--- config.mk ---
export PLATFORM = ihp-sg13g2
export DESIGN_NAME = instruction_fifo
export DESIGN_NICKNAME = d
export VERILOG_FILES = /design/src/rtl/pipeline_pkg.sv /design/src/rtl/fifo_ptr_ctrl.sv /design/src/rtl/instruction_fifo.sv
export SDC_FILE = /design/constraint.sdc
export NUM_CORES = 1
export LEC_CHECK = 0
export ABC_AREA = 1
export ABC_CLOCK_PERIOD_IN_PS = 3100
export BUFFER_PORTS_ARGS = -buffer_cell sg13g2_buf_2
export CORE_MARGIN = 25
export CORE_UTILIZATION = 47
export CTS_BUF_LIST = sg13g2_buf_8
export DETAILED_ROUTE_END_ITERATION = 12
export GPL_TIMING_DRIVEN = 0
export PLACE_DENSITY = 0.72
export SLEW_MARGIN = 10
export SYNTH_ARGS = -nofsm -noshare
export SYNTH_HDL_FRONTEND = slang
export SYNTH_HIERARCHICAL = 1
export SYNTH_SLANG_ARGS = --single-unit
--- constraint.sdc ---
create_clock -name clk -period 3.1 [get_ports clk]
set_input_delay 0.465 -clock clk [delete_from_list [all_inputs] [get_ports clk]]
set_output_delay 0.465 -clock clk [all_outputs]
set_load 0.03 [all_outputs]
--- src/rtl/pipeline_pkg.sv ---
// Shared pipeline types: instruction word width and instruction type.
package pipeline_pkg;
    localparam int INSTR_W = 32;
    typedef logic [INSTR_W-1:0] instr_t;
endpackage

--- src/rtl/fifo_ptr_ctrl.sv ---
// Wrap-bit read/write pointers with full/empty decode for a power-of-two FIFO.
// Pointers advance one edge after the increment request; flush zeroes both.
module fifo_ptr_ctrl #(
    parameter int DEPTH = 4
) (
    input  logic                     clk,
    input  logic                     rst,
    input  logic                     flush,
    input  logic                     wr_inc,
    input  logic                     rd_inc,
    output logic [$clog2(DEPTH):0]   wr_ptr,
    output logic [$clog2(DEPTH):0]   rd_ptr,
    output logic                     full,
    output logic                     empty
);
    localparam int AW = $clog2(DEPTH);
    localparam int PW = AW + 1;

    always_ff @(posedge clk or posedge rst) begin
        if (rst) begin
            wr_ptr <= '0;
            rd_ptr <= '0;
        end else if (flush) begin
            wr_ptr <= '0;
            rd_ptr <= '0;
        end else begin
            if (wr_inc) wr_ptr <= wr_ptr + PW'(1);
            if (rd_inc) rd_ptr <= rd_ptr + PW'(1);
        end
    end

    // Same index with opposite wrap bits means the writer lapped the reader.
    assign empty = (wr_ptr == rd_ptr);
    assign full  = (wr_ptr[AW-1:0] == rd_ptr[AW-1:0]) && (wr_ptr[AW] != rd_ptr[AW]);
endmodule

--- src/rtl/instruction_fifo.sv ---
// First-word-fall-through instruction FIFO between fetch and decode, 1-cycle enq-to-deq latency.
// No bypass: enq_ready = ~full from registers only, so a full FIFO refuses even while draining.
module instruction_fifo
    import pipeline_pkg::*;
#(
    parameter int DATA_W       = INSTR_W,
    parameter int DEPTH        = 4,
    parameter int AFULL_THRESH = DEPTH - 1
) (
    input  logic                       clk,
    input  logic                       rst,
    input  logic                       flush,
    input  logic                       enq_valid,
    input  logic [DATA_W-1:0]          enq_data,
    output logic                       enq_ready,
    output logic                       deq_valid,
    output logic [DATA_W-1:0]          deq_data,
    input  logic                       deq_ready,
    output logic [$clog2(DEPTH+1)-1:0] count,
    output logic                       full,
    output logic                       empty,
    output logic                       almost_full
);
    localparam int AW    = $clog2(DEPTH);
    localparam int CNT_W = $clog2(DEPTH + 1);

    if (DEPTH < 2 || (DEPTH & (DEPTH - 1)) != 0) begin : g_bad_depth
        $error("instruction_fifo: DEPTH must be a power of two and at least 2");
    end
    if (AFULL_THRESH < 1 || AFULL_THRESH > DEPTH) begin : g_bad_thresh
        $error("instruction_fifo: AFULL_THRESH must lie in 1..DEPTH");
    end

    logic [DATA_W-1:0] mem [DEPTH];
    logic [AW:0]       wr_ptr;
    logic [AW:0]       rd_ptr;
    logic              enq_fire;
    logic              deq_fire;

    assign enq_ready = ~full;
    assign deq_valid = ~empty;
    assign enq_fire  = enq_valid & enq_ready;
    assign deq_fire  = deq_valid & deq_ready;

    fifo_ptr_ctrl #(.DEPTH(DEPTH)) u_ptr_ctrl (
        .clk    (clk),
        .rst    (rst),
        .flush  (flush),
        .wr_inc (enq_fire),
        .rd_inc (deq_fire),
        .wr_ptr (wr_ptr),
        .rd_ptr (rd_ptr),
        .full   (full),
        .empty  (empty)
    );

    // An enqueue in the flush cycle is dropped, so it must not touch storage either.
    always_ff @(posedge clk or posedge rst) begin
        if (rst) begin
            for (int i = 0; i < DEPTH; i++) mem[i] <= '0;
        end else if (enq_fire && !flush) begin
            mem[wr_ptr[AW-1:0]] <= enq_data;
        end
    end

    assign deq_data = mem[rd_ptr[AW-1:0]];

    always_ff @(posedge clk or posedge rst) begin
        if (rst) begin
            count <= '0;
        end else if (flush) begin
            count <= '0;
        end else begin
            case ({enq_fire, deq_fire})
                2'b10:   count <= count + CNT_W'(1);
                2'b01:   count <= count - CNT_W'(1);
                default: count <= count;
            endcase
        end
    end

    assign almost_full = (count >= CNT_W'(AFULL_THRESH));

    // The separately registered count must always agree with the pointer distance.
    ptr_count_consistent: assert property (
        @(posedge clk) disable iff (rst) CNT_W'(wr_ptr - rd_ptr) == count
    );
endmodule

==> reports/metrics.yaml, run 1 <==
yosys:
  synth_xor_area_share_pct: 0.368
  synth.area.mux_share_pct: 0
  synth_compound_area_share_pct: 18.0
  syn_avg_cell_area_um2: 16.6
  yosys.area_share.simple_pct: 16.0
  yosys_warnings: 4
  synth_fp_nets: 748
  syn-cell-area_um2: 11800
  synth_seq_cells: 137
  ys_seq_area_share_pct: 56.7
  synth_comb_area_leader: "compound AO/OA/AOI/OAI gates"
  netlist_instances: 711
  yosysUniqueCellTypes: 21
placement:
  dp.cells: 859
  io_buffers: 76
  place_congestion: 0.486
  dp_hpwl_mm: 21.8
setup_path:
  worstSetupStartpoint: "u_ptr_ctrl/rd_ptr[0]"
  required_ns: 2.63
  worstSetupPathType: "flip-flop to output pin"
  startpoint_type: "flip-flop"
  cp-end-kind: "output pin"
  timing.rr.end: "mem[100]"
  r2r_cells: 13
  ff2ff_setup_slack_ns: 1.14
  worstPathArrival_ns: 1.71
  endpoint: "deq_data[18]"
  crit_fanout: 8
  regToRegStartpoint: "u_ptr_ctrl/wr_ptr[0]"
timing:
  min_period_ns: 2.17
  max_freq_mhz: 460
  slew_violations: 0
  fin_crit_sh_pct: 70.1
  skew_ns: 0.00640
  setup_viol: 0
  drv_fanout: 1
  timing.slew.headroom_pct: 85.8
  tightestPinTransition_ns: 0.356
  grt_setup_unrepaired: "no"
  hold_violations: 0
  fin_tns_setup_ns: 0
status:
  violations: "fanout limit"
  status: "finished, violations left"
route:
  via_per_inst: 6.53
  vias: 5989
  drc_errors: 0
  detail_route.wl_per_cell_um: 31.1
  drt_iter0_markers: 460
  wl_metal4_mm: 1.59
  wl_metal2_mm: 14.5
  totalWireLength_mm: 28.5
  wl_metal3_mm: 12.5
  antenna_left: 0
  dr.pass1.iters: 4
die:
  io_pins: 77
  dieArea_um2: 43500
  die_width_um: 209
  rows: 41
  fp.coreArea_um2: 24500
  tap_cells: 0
  die_y_um: 209
  initial_core_util_pct: 48.3
cts:
  cts_tree: "built"
  clk_path_buf_depth: 3
  cts.reportedPaths.clkPinSlew_ns: 0.03
  h-tree-depth: 5
  cts.sinks: 137
  postCtsSetupBuffers: 0
  post_cts_resized: 0
  cts_root_buf: "buf_8"
  cts_hold_buf: 0
  cts_made_buffers: 49
  insertion_delay_ns: 0.30
final_layout:
  drive_gt1_share_pct: 19.4
  fin_cells: 917
  diodes: 0
  nNetsFinal: 947
  areaGrowthSynthToFinish_pct: 20.4
  fillCellCount: 1298
global_route:
  gr-total-overflow: 0
  grt_pass1_wl_mm: 43.3
  grt_max_degree: 17
  antenna_found_initial: 0
  track_usage_pct: 8.87
  grt_pass1_vias: 6061
pwr:
  p_comb_share_pct: 15.7
  intPower_w: 0.00444
  pwr-share-seq_pct: 53.9
  power.leakage_nw: 736
  swShare_pct: 22.9
  power_frac_clock_pct: 30.4
  peakVddDrop_uv: 6390
  p_switching_w: 0.00132
  power-per-cell-area_nw_per_um2: 404
hold_path:
  min_path_type: "flip-flop to flip-flop"
run:
  cap_violations: 0
[synthesized netlist by cell type]
library cell / number / area (um^2)
nand2_1: 194 / 1410
dfrbpq_1: 137 / 6710
o21ai_1: 131 / 1190
a21oi_1: 65 / 590
inv_1: 50 / 272
a22oi_1: 32 / 347
buf_8: 24 / 566
nand2_2: 19 / 207
buf_1: 18 / 131
nand3_1: 10 / 90.7
nor2_1: 8 / 58.1
nor2b_1: 5 / 45.4
buf_4: 4 / 58.1
nor3_1: 4 / 36.3
buf_2: 2 / 18.1
nor2b_2: 2 / 25.4
xnor2_1: 2 / 29.0
inv_4: 1 / 10.9
nand2b_1: 1 / 9.07
nor2_2: 1 / 10.9
xor2_1: 1 / 14.5
[per-layer routing]
| layer | vias up | track usage [%] | share of wire, % |
|---|---|---|---|
| Metal1 | 2892 | - | - |
| Metal2 | 2849 | 22.1 | 51 |
| Metal3 | 248 | 13.9 | 44 |
| Metal4 | 0 | 0.338 | 5.6 |
| Metal5 | - | 0 | 0 |
[worst max-delay path, cell delays in order, from the launching register on]
cell and delay, ns:
dfrbpq_1 0.25, buf_2 0.14, buf_1 0.17, buf_1 0.17, buf_1 0.26, a21oi_1 0.12
a22oi_1 0.14, buf_2 0.16
[worst min-delay path by stage]
stage	startpoint	to	slack, ns	depth (start not counted)
after floorplan	mem[103]	mem[103]	0.27	2
after CTS	mem[58]	mem[58]	0.29	2
after global placement	mem[43]	mem[43]	0.28	2
after detailed placement	mem[10]	mem[10]	0.28	2
final	mem[70]	mem[70]	0.29	2
after global routing	mem[70]	mem[70]	0.30	2
[sequential cells by signal (all words and copies together) (netlist names)]
register,cells
count,3
mem,128
u_ptr_ctrl/rd_ptr,3
u_ptr_ctrl/wr_ptr,3
[layout make-up]
| type | count | area (um^2) | share of cell area, % |
|---|---|---|---|
| Buffer | 48 | 773 | 5.43 |
| Clock buffer | 49 | 1160 | 8.11 |
| Clock inverter | 9 | 49.0 | 0.344 |
| Inverter | 51 | 283 | 1.99 |
| Multi-Input combinational cell | 475 | 4060 | 28.5 |
| Sequential cell | 137 | 6710 | 47.1 |
| Timing Repair Buffer | 148 | 1210 | 8.51 |
[cell usage in the layout (no fill, tap or decap)]
cell type,synthesis,final
nand2_1,194,194
dfrbpq_1,137,137
o21ai_1,131,131
buf_1,18,90
buf_2,2,78
buf_8,24,73
a21oi_1,65,65
inv_1,50,59
a22oi_1,32,32
nand2_2,19,19
nand3_1,10,10
nor2_1,8,8
nor2b_1,5,5
buf_4,4,4
nor3_1,4,4
nor2b_2,2,2
xnor2_1,2,2
inv_4,1,1
nor2_2,1,1
nand2b_1,1,1
xor2_1,1,1
[cells by family after synthesis]
| family | count (synthesis) |
|---|---|
| buffers and inverters | 99 |
| DFF | 137 |
| and+or+nand+nor | 244 |
| AOI/OAI and AO/OA | 228 |
| xor gates and xnor gates | 3 |
[power groups by stage]
stage               combinational (W)  sequential [W]  clock (W)
floorplan                    0.000578         0.00310          0
global placement             0.000834         0.00312          0
detailed placement           0.000901         0.00311          0
CTS                          0.000910         0.00310    0.00175
global route                  0.00100         0.00313    0.00183
finish                       0.000906         0.00310    0.00175
[metrics by stage]
step	hold slack [ns]	worst slack (ns)	utilization, %	power (W)	cell area [um^2]
3_5_place_dp	0.280	1.17	53.3	0.00402	13000
5_1_grt	0.298	0.766	58.2	0.00596	14200
6_report	0.288	0.927	58.2	0.00576	14200
4_1_cts	0.289	0.910	58.2	0.00576	14200
2_1_floorplan	0.267	0.188	-	0.00367	11800
3_3_place_gp	0.277	-0.606	51.1	0.00396	12500
No activity file was read; power rests on OpenSTA's default activity.
==> run 2: changes to the inputs <==
--- a/config.mk
+++ b/config.mk
@@ -5,15 +5,15 @@
 export SDC_FILE = /design/constraint.sdc
 export NUM_CORES = 1
 export LEC_CHECK = 0
-export ABC_AREA = 1
-export ABC_CLOCK_PERIOD_IN_PS = 3100
+export ABC_AREA = 0
+export ABC_CLOCK_PERIOD_IN_PS = 2250
 export BUFFER_PORTS_ARGS = -buffer_cell sg13g2_buf_2
 export CORE_MARGIN = 25
 export CORE_UTILIZATION = 47
 export CTS_BUF_LIST = sg13g2_buf_8
 export DETAILED_ROUTE_END_ITERATION = 12
 export GPL_TIMING_DRIVEN = 0
-export PLACE_DENSITY = 0.72
+export PLACE_DENSITY = 0.73
 export SLEW_MARGIN = 10
 export SYNTH_ARGS = -nofsm -noshare
 export SYNTH_HDL_FRONTEND = slang
==> constraint.sdc (replaced) <==
create_clock -name clk -period 2.25 [get_ports clk]
set_input_delay 0.3375 -clock clk [delete_from_list [all_inputs] [get_ports clk]]
set_output_delay 0.3375 -clock clk [all_outputs]
set_load 0.03 [all_outputs]
==> run 2 against run 1 <==
  * The flow still finishes with violations (fanout limit)
  * Sequential cell count is the same
  * Hold slack lost 0.074 ns
  * Combinational power rose by 79%
  * Synthesized area fell by 5.8%
  * Synthesized cell count down 48%
  * Register-to-register slack lost 0.79 ns
  * Largest power group unchanged
  * Highest routed layer is now Metal5
==> reports/metrics.yaml, run 2 <==
yosys:
  netlist_instances: 371  # -48%
  yosysMostFrequentCell: "dfrbpq_1"
  syn-cell-area_um2: 11100  # -5.8%
  synth_ff_type: "dfrbpq_1"
  ys_top_cells_by_area: "dfrbpq_1 60%, mux2_1 21%, mux4_1 11%"
  yosys_warnings: 4  # unchanged
  post-synth-top-area-cell: "dfrbpq_1"
  synth_fp_nets: 408  # -45%
  yosysUniqueCellTypes: 23  # +9.5%
  syn_avg_cell_area_um2: 30.0  # +80%
  ys_top_cells_by_count: "137 x dfrbpq_1, 128 x mux2_1, 32 x mux4_1, 9 x buf_8, 8 x nor2_1"
  synth_seq_cells: 137  # unchanged
  synth.top_cell.area_share_pct: 60.3  # +3.5 points
  ys_seq_area_share_pct: 60.3  # +3.5 points
timing:
  grt_setup_unrepaired: "no"
  hold_violations: 0  # unchanged
  tightestPinTransition_ns: 0.509  # +0.154 ns
  min_period_ns: 2.15
  fin_tns_setup_ns: 0  # unchanged
  slew_violations: 0  # unchanged
  timing.slew.headroom_pct: 79.7  # -6.1 points
  fin_crit_sh_pct: 95.6
  skew_ns: 0.00532  # -0.00108 ns
  max_freq_mhz: 465
  drv_fanout: 1  # unchanged
  setup_viol: 0  # unchanged
placement:
  dpl_cell_area_um2: 12100  # -7.1%
  io_buffers: 76  # unchanged
  place_congestion: 0.503  # +3.5%
  dp_hpwl_mm: 15.0  # -31%
cts:
  cts.reportedPaths.clkPinSlew_ns: 0.03  # about the same
  insertion_delay_ns: 0.30  # about the same
  cts_root_buf: "buf_8"
  postCtsSetupBuffers: 0  # unchanged
  clk_path_buf_depth: 3  # unchanged
  cts_hold_buf: 0  # unchanged
  cts.sinks: 137  # unchanged
  cts_made_buffers: 49  # unchanged
  h-tree-depth: 5  # unchanged
  cts_tree: "built"
final_layout:
  nNetsFinal: 575  # -39%
  drive_gt1_share_pct: 27.3  # +7.9 points
  areaGrowthSynthToFinish_pct: 19.6
  fillCellCount: 1119  # -14%
  largest-register: "mem"
  final_common_cell: "dfrbpq_1"
  diodes: 0  # unchanged
  largest_register_ffs: 128  # unchanged
  final_util_pct: 57.6  # -0.64 points
  final_cell_area_um2: 13300  # -6.4%
  layout_common_cells: "137 x dfrbpq_1, 128 x mux2_1, 83 x buf_2"
setup_path:
  timing.rr.end: "mem[50]"
  crit_fanout: 8  # unchanged
  required_ns: 1.91  # -0.72 ns
  r2r_cells: 9  # -4
  worstSetupPathType: "flip-flop to output pin"
  ff2ff_setup_slack_ns: 0.35  # -0.79 ns
  cp-end-kind: "output pin"
  worstSetupStartpoint: "u_ptr_ctrl/rd_ptr[0]"
  worstPathArrival_ns: 1.81  # +0.10 ns
  regToRegStartpoint: "u_ptr_ctrl/wr_ptr[0]"
  startpoint_type: "flip-flop"
hold_path:
  min_path_type: "input port to flip-flop"
  hold_path_startpoint: "flush"
  min_to: "u_ptr_ctrl/wr_ptr[0]"
  hold_depth: 2  # unchanged
die:
  dieArea_um2: 41600  # -4.4%
  tap_cells: 0  # unchanged
  die_y_um: 204  # -2.3%
  io_pins: 77  # unchanged
  fp.coreArea_um2: 23200  # -5.4%
  rows: 40  # -2.4%
  die_width_um: 204  # -2.3%
  initial_core_util_pct: 48.1  # -0.22 points
pwr:
  power_frac_clock_pct: 28.1  # -2.3 points
  peakVddDrop_uv: 5260  # -18%
  pwr-share-seq_pct: 52.9  # -1.0 points
  power-per-cell-area_nw_per_um2: 640  # +58%
  intPower_w: 0.00676  # +52%
  power.leakage_nw: 723  # -1.6%
  p_comb_share_pct: 19.0  # +3.3 points
  swShare_pct: 20.7  # -2.1 points
  p_switching_w: 0.00177  # +34%
route:
  dr.pass1.iters: 4  # unchanged
  drt_iter0_markers: 127  # -72%
  antenna_left: 0  # unchanged
  via_per_inst: 6.59  # +0.94%
  detail_route.wl_per_cell_um: 37.1  # +19%
  vias: 3593  # -40%
  totalWireLength_mm: 20.2  # -29%
  drc_errors: 0  # unchanged
global_route:
  grt_pass1_vias: 4218  # -30%
  antenna_found_initial: 0  # unchanged
  gr-total-overflow: 0  # unchanged
  grt_pass1_wl_mm: 31.2  # -28%
  grt_max_degree: 17  # unchanged
  track_usage_pct: 6.63  # -2.2 points
run:
  cap_violations: 0  # unchanged
status:
  status: "finished, violations left"
  violations: "fanout limit"
## run 2: changes by cell type in the layout (fill, tap and decap cells not counted), moves of 19 or more
| cell | change |
|---|---|
| nand2_1 | -191 |
| inv_1 | -44 |
| a21oi_1 | -63 |
| o21ai_1 | -131 |
| a22oi_1 | -32 |
| mux2_1 | +128 |
| mux4_1 | +32 |
| buf_1 | -46 |
| nand2_2 | -19 |
## run 2: cell families after synthesis
| family | count (synthesis) | share of synthesized area (%) |
|---|---|---|
| xor+xnor | 11 | 1.43 |
| mux | 160 | 31.8 |
| buf+inv | 32 | 3.65 |
| compound gates | 5 | 0.505 |
| simple gates | 26 | 2.36 |
| flops | 137 | 60.3 |
## run 2: power groups by stage
stage          clock [W]  sequential, W  combinational [W]
5_1_grt          0.00253        0.00456            0.00173
4_1_cts          0.00241        0.00452            0.00165
2_1_floorplan          0        0.00446            0.00120
6_report         0.00240        0.00451            0.00162
3_3_place_gp           0        0.00452            0.00158
3_5_place_dp           0        0.00454            0.00164
## run 2: routing by layer
layer / share of wire [%] / GRT usage (%) / wire length [um] / up-vias
Metal5: 0.059 / 0 / 12 / -
Metal1: - / - / - / 1864
Metal4: 0.27 / 0 / 55 / 2
Metal3: 45 / 10.9 / 9100 / 18
Metal2: 55 / 16.2 / 11100 / 1709
## run 2: worst max path at each step
stage                         to  slack, ns  cells past startpoint
global route         deq_data[3]      0.009                      5
floorplan               count[0]       0.56                      1
global placement         mem[13]       0.11                      2
CTS                 deq_data[31]       0.05                      5
finish              deq_data[14]        0.1                      5
detailed placement       mem[42]       0.34                      9
## run 2: timing repair
action / in CTS / in global routing
endpoints found under the hold margin: 0 / 0
setup endpoints to repair: 0 / 4
gates resized for setup: 0 / 1
## run 2: stage by stage
step	setup slack [ns]	power (W)	instances	hold slack, ns
floorplan	0.559	0.00566	371	0.299
global placement	0.107	0.00610	447	0.308
detailed placement	0.337	0.00617	487	0.309
CTS	0.0538	0.00857	545	0.204
global route	0.00890	0.00882	545	0.199
finish	0.0990	0.00853	545	0.213
## run 2: cell type report
cell class / instances / area [um^2] / area share (%)
Multi-Input combinational cell: 202 / 4020 / 30.2
Clock buffer: 49 / 1160 / 8.67
Timing Repair Buffer: 116 / 982 / 7.37
Sequential cell: 137 / 6710 / 50.4
Clock inverter: 9 / 49.0 / 0.368
Buffer: 24 / 361 / 2.71
Inverter: 8 / 47.2 / 0.354
## run 2: worst max-delay path, stage by stage (launching register included)
cell and delay [ns]:
dfrbpq_1 0.24, buf_1 0.24, buf_2 0.19, buf_1 0.38, mux4_1 0.34, buf_2 0.12
==> run 3: changes to the inputs <==
--- a/config.mk
+++ b/config.mk
@@ -6,9 +6,9 @@
 export NUM_CORES = 1
 export LEC_CHECK = 0
 export ABC_AREA = 0
-export ABC_CLOCK_PERIOD_IN_PS = 2250
+export ABC_CLOCK_PERIOD_IN_PS = 2300
 export BUFFER_PORTS_ARGS = -buffer_cell sg13g2_buf_2
-export CORE_MARGIN = 25
+export CORE_MARGIN = 20
 export CORE_UTILIZATION = 47
 export CTS_BUF_LIST = sg13g2_buf_8
 export DETAILED_ROUTE_END_ITERATION = 12
==> constraint.sdc (replaced) <==
create_clock -name clk -period 2.3 [get_ports clk]
set_input_delay 0.345 -clock clk [delete_from_list [all_inputs] [get_ports clk]]
set_output_delay 0.345 -clock clk [all_outputs]
set_load 0.03 [all_outputs]
==> run 3 against run 2 <==
  * The flow still finishes with violations (fanout limit)
  * Sequential share of layout area about the same
  * Total power decreased by 2.2%
  * Utilization decreased by 0.15 points
  * Die area decreased by 9.6%
  * Register-to-register slack improved by 0.06 ns
  * Routed wire length decreased by 3.1%
  * Hold slack improved by 0.0048 ns
  * Sequential power decreased by 2%
  * Clock power decreased by 2%
  * Cell count increased by 0.18%
  * Largest power group unchanged
  * Highest routed layer unchanged
==> reports/metrics.yaml, run 3 (same netlist as run 2, synthesis figures left out) <==
final_layout:
  final_common_cell: "dfrbpq_1"
  final_cell_area_um2: 13300  # about the same
  largest_register_ffs: 128  # unchanged
  diodes: 0  # unchanged
  seq_area_um2: 6710  # unchanged
  areaGrowthSynthToFinish_pct: 19.7  # about the same
  largest-register: "mem"
  nNetsFinal: 576  # +0.17%
  layout_common_cells: "137 x dfrbpq_1, 128 x mux2_1, 83 x buf_2"
  drive_gt1_share_pct: 27.3  # -0.050 points
  fillCellCount: 1117  # -0.18%
  multi_input_area_um2: 4020  # unchanged
cts:
  cts.sinks: 137  # unchanged
  cts_made_buffers: 49  # unchanged
  clk_path_buf_depth: 3  # unchanged
  cts_root_buf: "buf_8"
  cts.reportedPaths.clkPinSlew_ns: 0.02  # about the same
  h-tree-depth: 5  # unchanged
  cts_hold_buf: 0  # unchanged
  insertion_delay_ns: 0.30  # about the same
  cts_tree: "built"
die:
  io_pins: 77  # unchanged
  tap_cells: 0  # unchanged
  die_width_um: 194  # -4.9%
  rows: 40  # unchanged
  fp.coreArea_um2: 23200  # +0.31%
  dieArea_um2: 37600  # -9.6%
  die_y_um: 194  # -4.9%
  initial_core_util_pct: 48.0  # -0.15 points
timing:
  min_period_ns: 2.16
  final.hold.worst_slack_ns: 0.218  # +0.00482 ns
  setup_viol: 0  # unchanged
  tightestPinTransition_ns: 0.481  # -0.0283 ns
  fin_tns_setup_ns: 0  # unchanged
  fin_ws_ns: 0.141  # +0.0416 ns
  drv_fanout: 1  # unchanged
  timing.slew.headroom_pct: 80.8  # +1.1 points
  slew_violations: 0  # unchanged
  skew_ns: 0.00632  # +0.000997 ns
  grt_setup_unrepaired: "no"
  max_freq_mhz: 463
  hold_violations: 0  # unchanged
  fin_crit_sh_pct: 93.9
setup_path:
  cp-end-kind: "output pin"
  ff2ff_setup_slack_ns: 0.41  # +0.06 ns
  regToRegStartpoint: "u_ptr_ctrl/wr_ptr[0]"
  required_ns: 1.96  # +0.05 ns
  endpoint: "deq_data[6]"
  r2r_cells: 9  # unchanged
  worstSetupStartpoint: "u_ptr_ctrl/rd_ptr[0]"
  slowest_delay_ns: 0.39  # about the same
  crit_fanout: 8  # unchanged
  cp_cell_sequence: "buf_1 -> buf_2 -> buf_1 -> mux4_1 -> buf_2"
  worstPathArrival_ns: 1.81  # about the same
  startpoint_type: "flip-flop"
  worstSetupPathType: "flip-flop to output pin"
  cpMaxStageDelayCell: "buf_1"
  timing.rr.end: "mem[119]"
global_route:
  track_usage_pct: 7.18  # +0.55 points
  antenna_found_initial: 0  # unchanged
  grt_pass1_wl_mm: 30.1  # -3.3%
  gr-total-overflow: 0  # unchanged
  grt_max_degree: 17  # unchanged
  grt_pass1_vias: 4181  # -0.88%
hold_path:
  min_path_type: "input port to flip-flop"
  hold_path_startpoint: "flush"
placement:
  place_ws_ns: 0.410  # +0.0726 ns
  place_congestion: 0.495  # -1.5%
  dpl_cell_area_um2: 12100  # about the same
  io_buffers: 76  # unchanged
  dp_hpwl_mm: 14.4  # -3.8%
route:
  drc_errors: 0  # unchanged
  totalWireLength_mm: 19.6  # -3.1%
  drt_iter0_markers: 151  # +19%
  dr.pass1.iters: 4  # unchanged
  via_per_inst: 6.57  # -0.29%
  detail_route.wl_per_cell_um: 35.9  # -3.3%
  antenna_left: 0  # unchanged
  vias: 3589  # -0.11%
run:
  cap_violations: 0  # unchanged
status:
  violations: "fanout limit"
  status: "finished, violations left"
pwr:
  power.leakage_nw: 730  # +0.89%
  power-per-cell-area_nw_per_um2: 625  # -2.3%
  peakVddDrop_uv: 5040  # -4.2%
-- run 3: changes by cell type in the layout (fill, tap and decap cells not counted) --
cell,previous run,this run
buf_1,44,45
-- run 3: critical path, delay by kind of cell, from the launching register on --
family                 cells  cell delay, ns
flip-flops                 1            0.24
buffers and inverters      4            0.94
multiplexers               1            0.35
-- run 3: worst min path at each step --
stage / endpoint / slack (ns) / depth (start not counted)
final: u_ptr_ctrl/rd_ptr[0] / 0.22 / 2
after global routing: u_ptr_ctrl/rd_ptr[0] / 0.20 / 2
after CTS: u_ptr_ctrl/rd_ptr[0] / 0.20 / 2
after detailed placement: mem[68] / 0.31 / 1
after global placement: mem[55] / 0.31 / 1
after floorplan: mem[64] / 0.30 / 1
-- run 3: final cells by class --
type,instances,share of cell area [%]
timing repair buffer,117,7.42
inverter,8,0.354
sequential,137,50.3
clock inverter,9,0.367
multi-input combinational,202,30.2
clock buffer,49,8.67
buffer,24,2.71
-- run 3: routing by layer --
metal   vias up  part of all wire (%)  routed length, um  track usage (%)
Metal5        -                 0.092                 18                0
Metal4        3                 0.056                 11                0
Metal3        9                    45               8800             11.8
Metal2     1715                    55              10800             17.5
Metal1     1862                     -                  -                -
-- run 3: stage by stage --
stage | util (%) | power, W | std cells
final | 57.4 | 0.00833 | 546
after global routing | 57.4 | 0.00863 | 546
after CTS | 57.4 | 0.00838 | 546
after detailed placement | 52.2 | 0.00603 | 488
after global placement | 50.9 | 0.00595 | 447
after floorplan | - | 0.00554 | 371
-- run 3: report_power, final --
group | internal (W) | switching, W | total [W]
clock network | 0.00157 | 0.000779 | 0.00235
registers | 0.00417 | 0.000248 | 0.00441
logic | 0.000877 | 0.000697 | 0.00157
total | 0.00661 | 0.00172 | 0.00833
-- run 3: what timing repair did --
item                                    in CTS  in global routing
setup buffers                                0                  0
resized for setup                            0                  1
endpoints found under the setup margin       0                  1
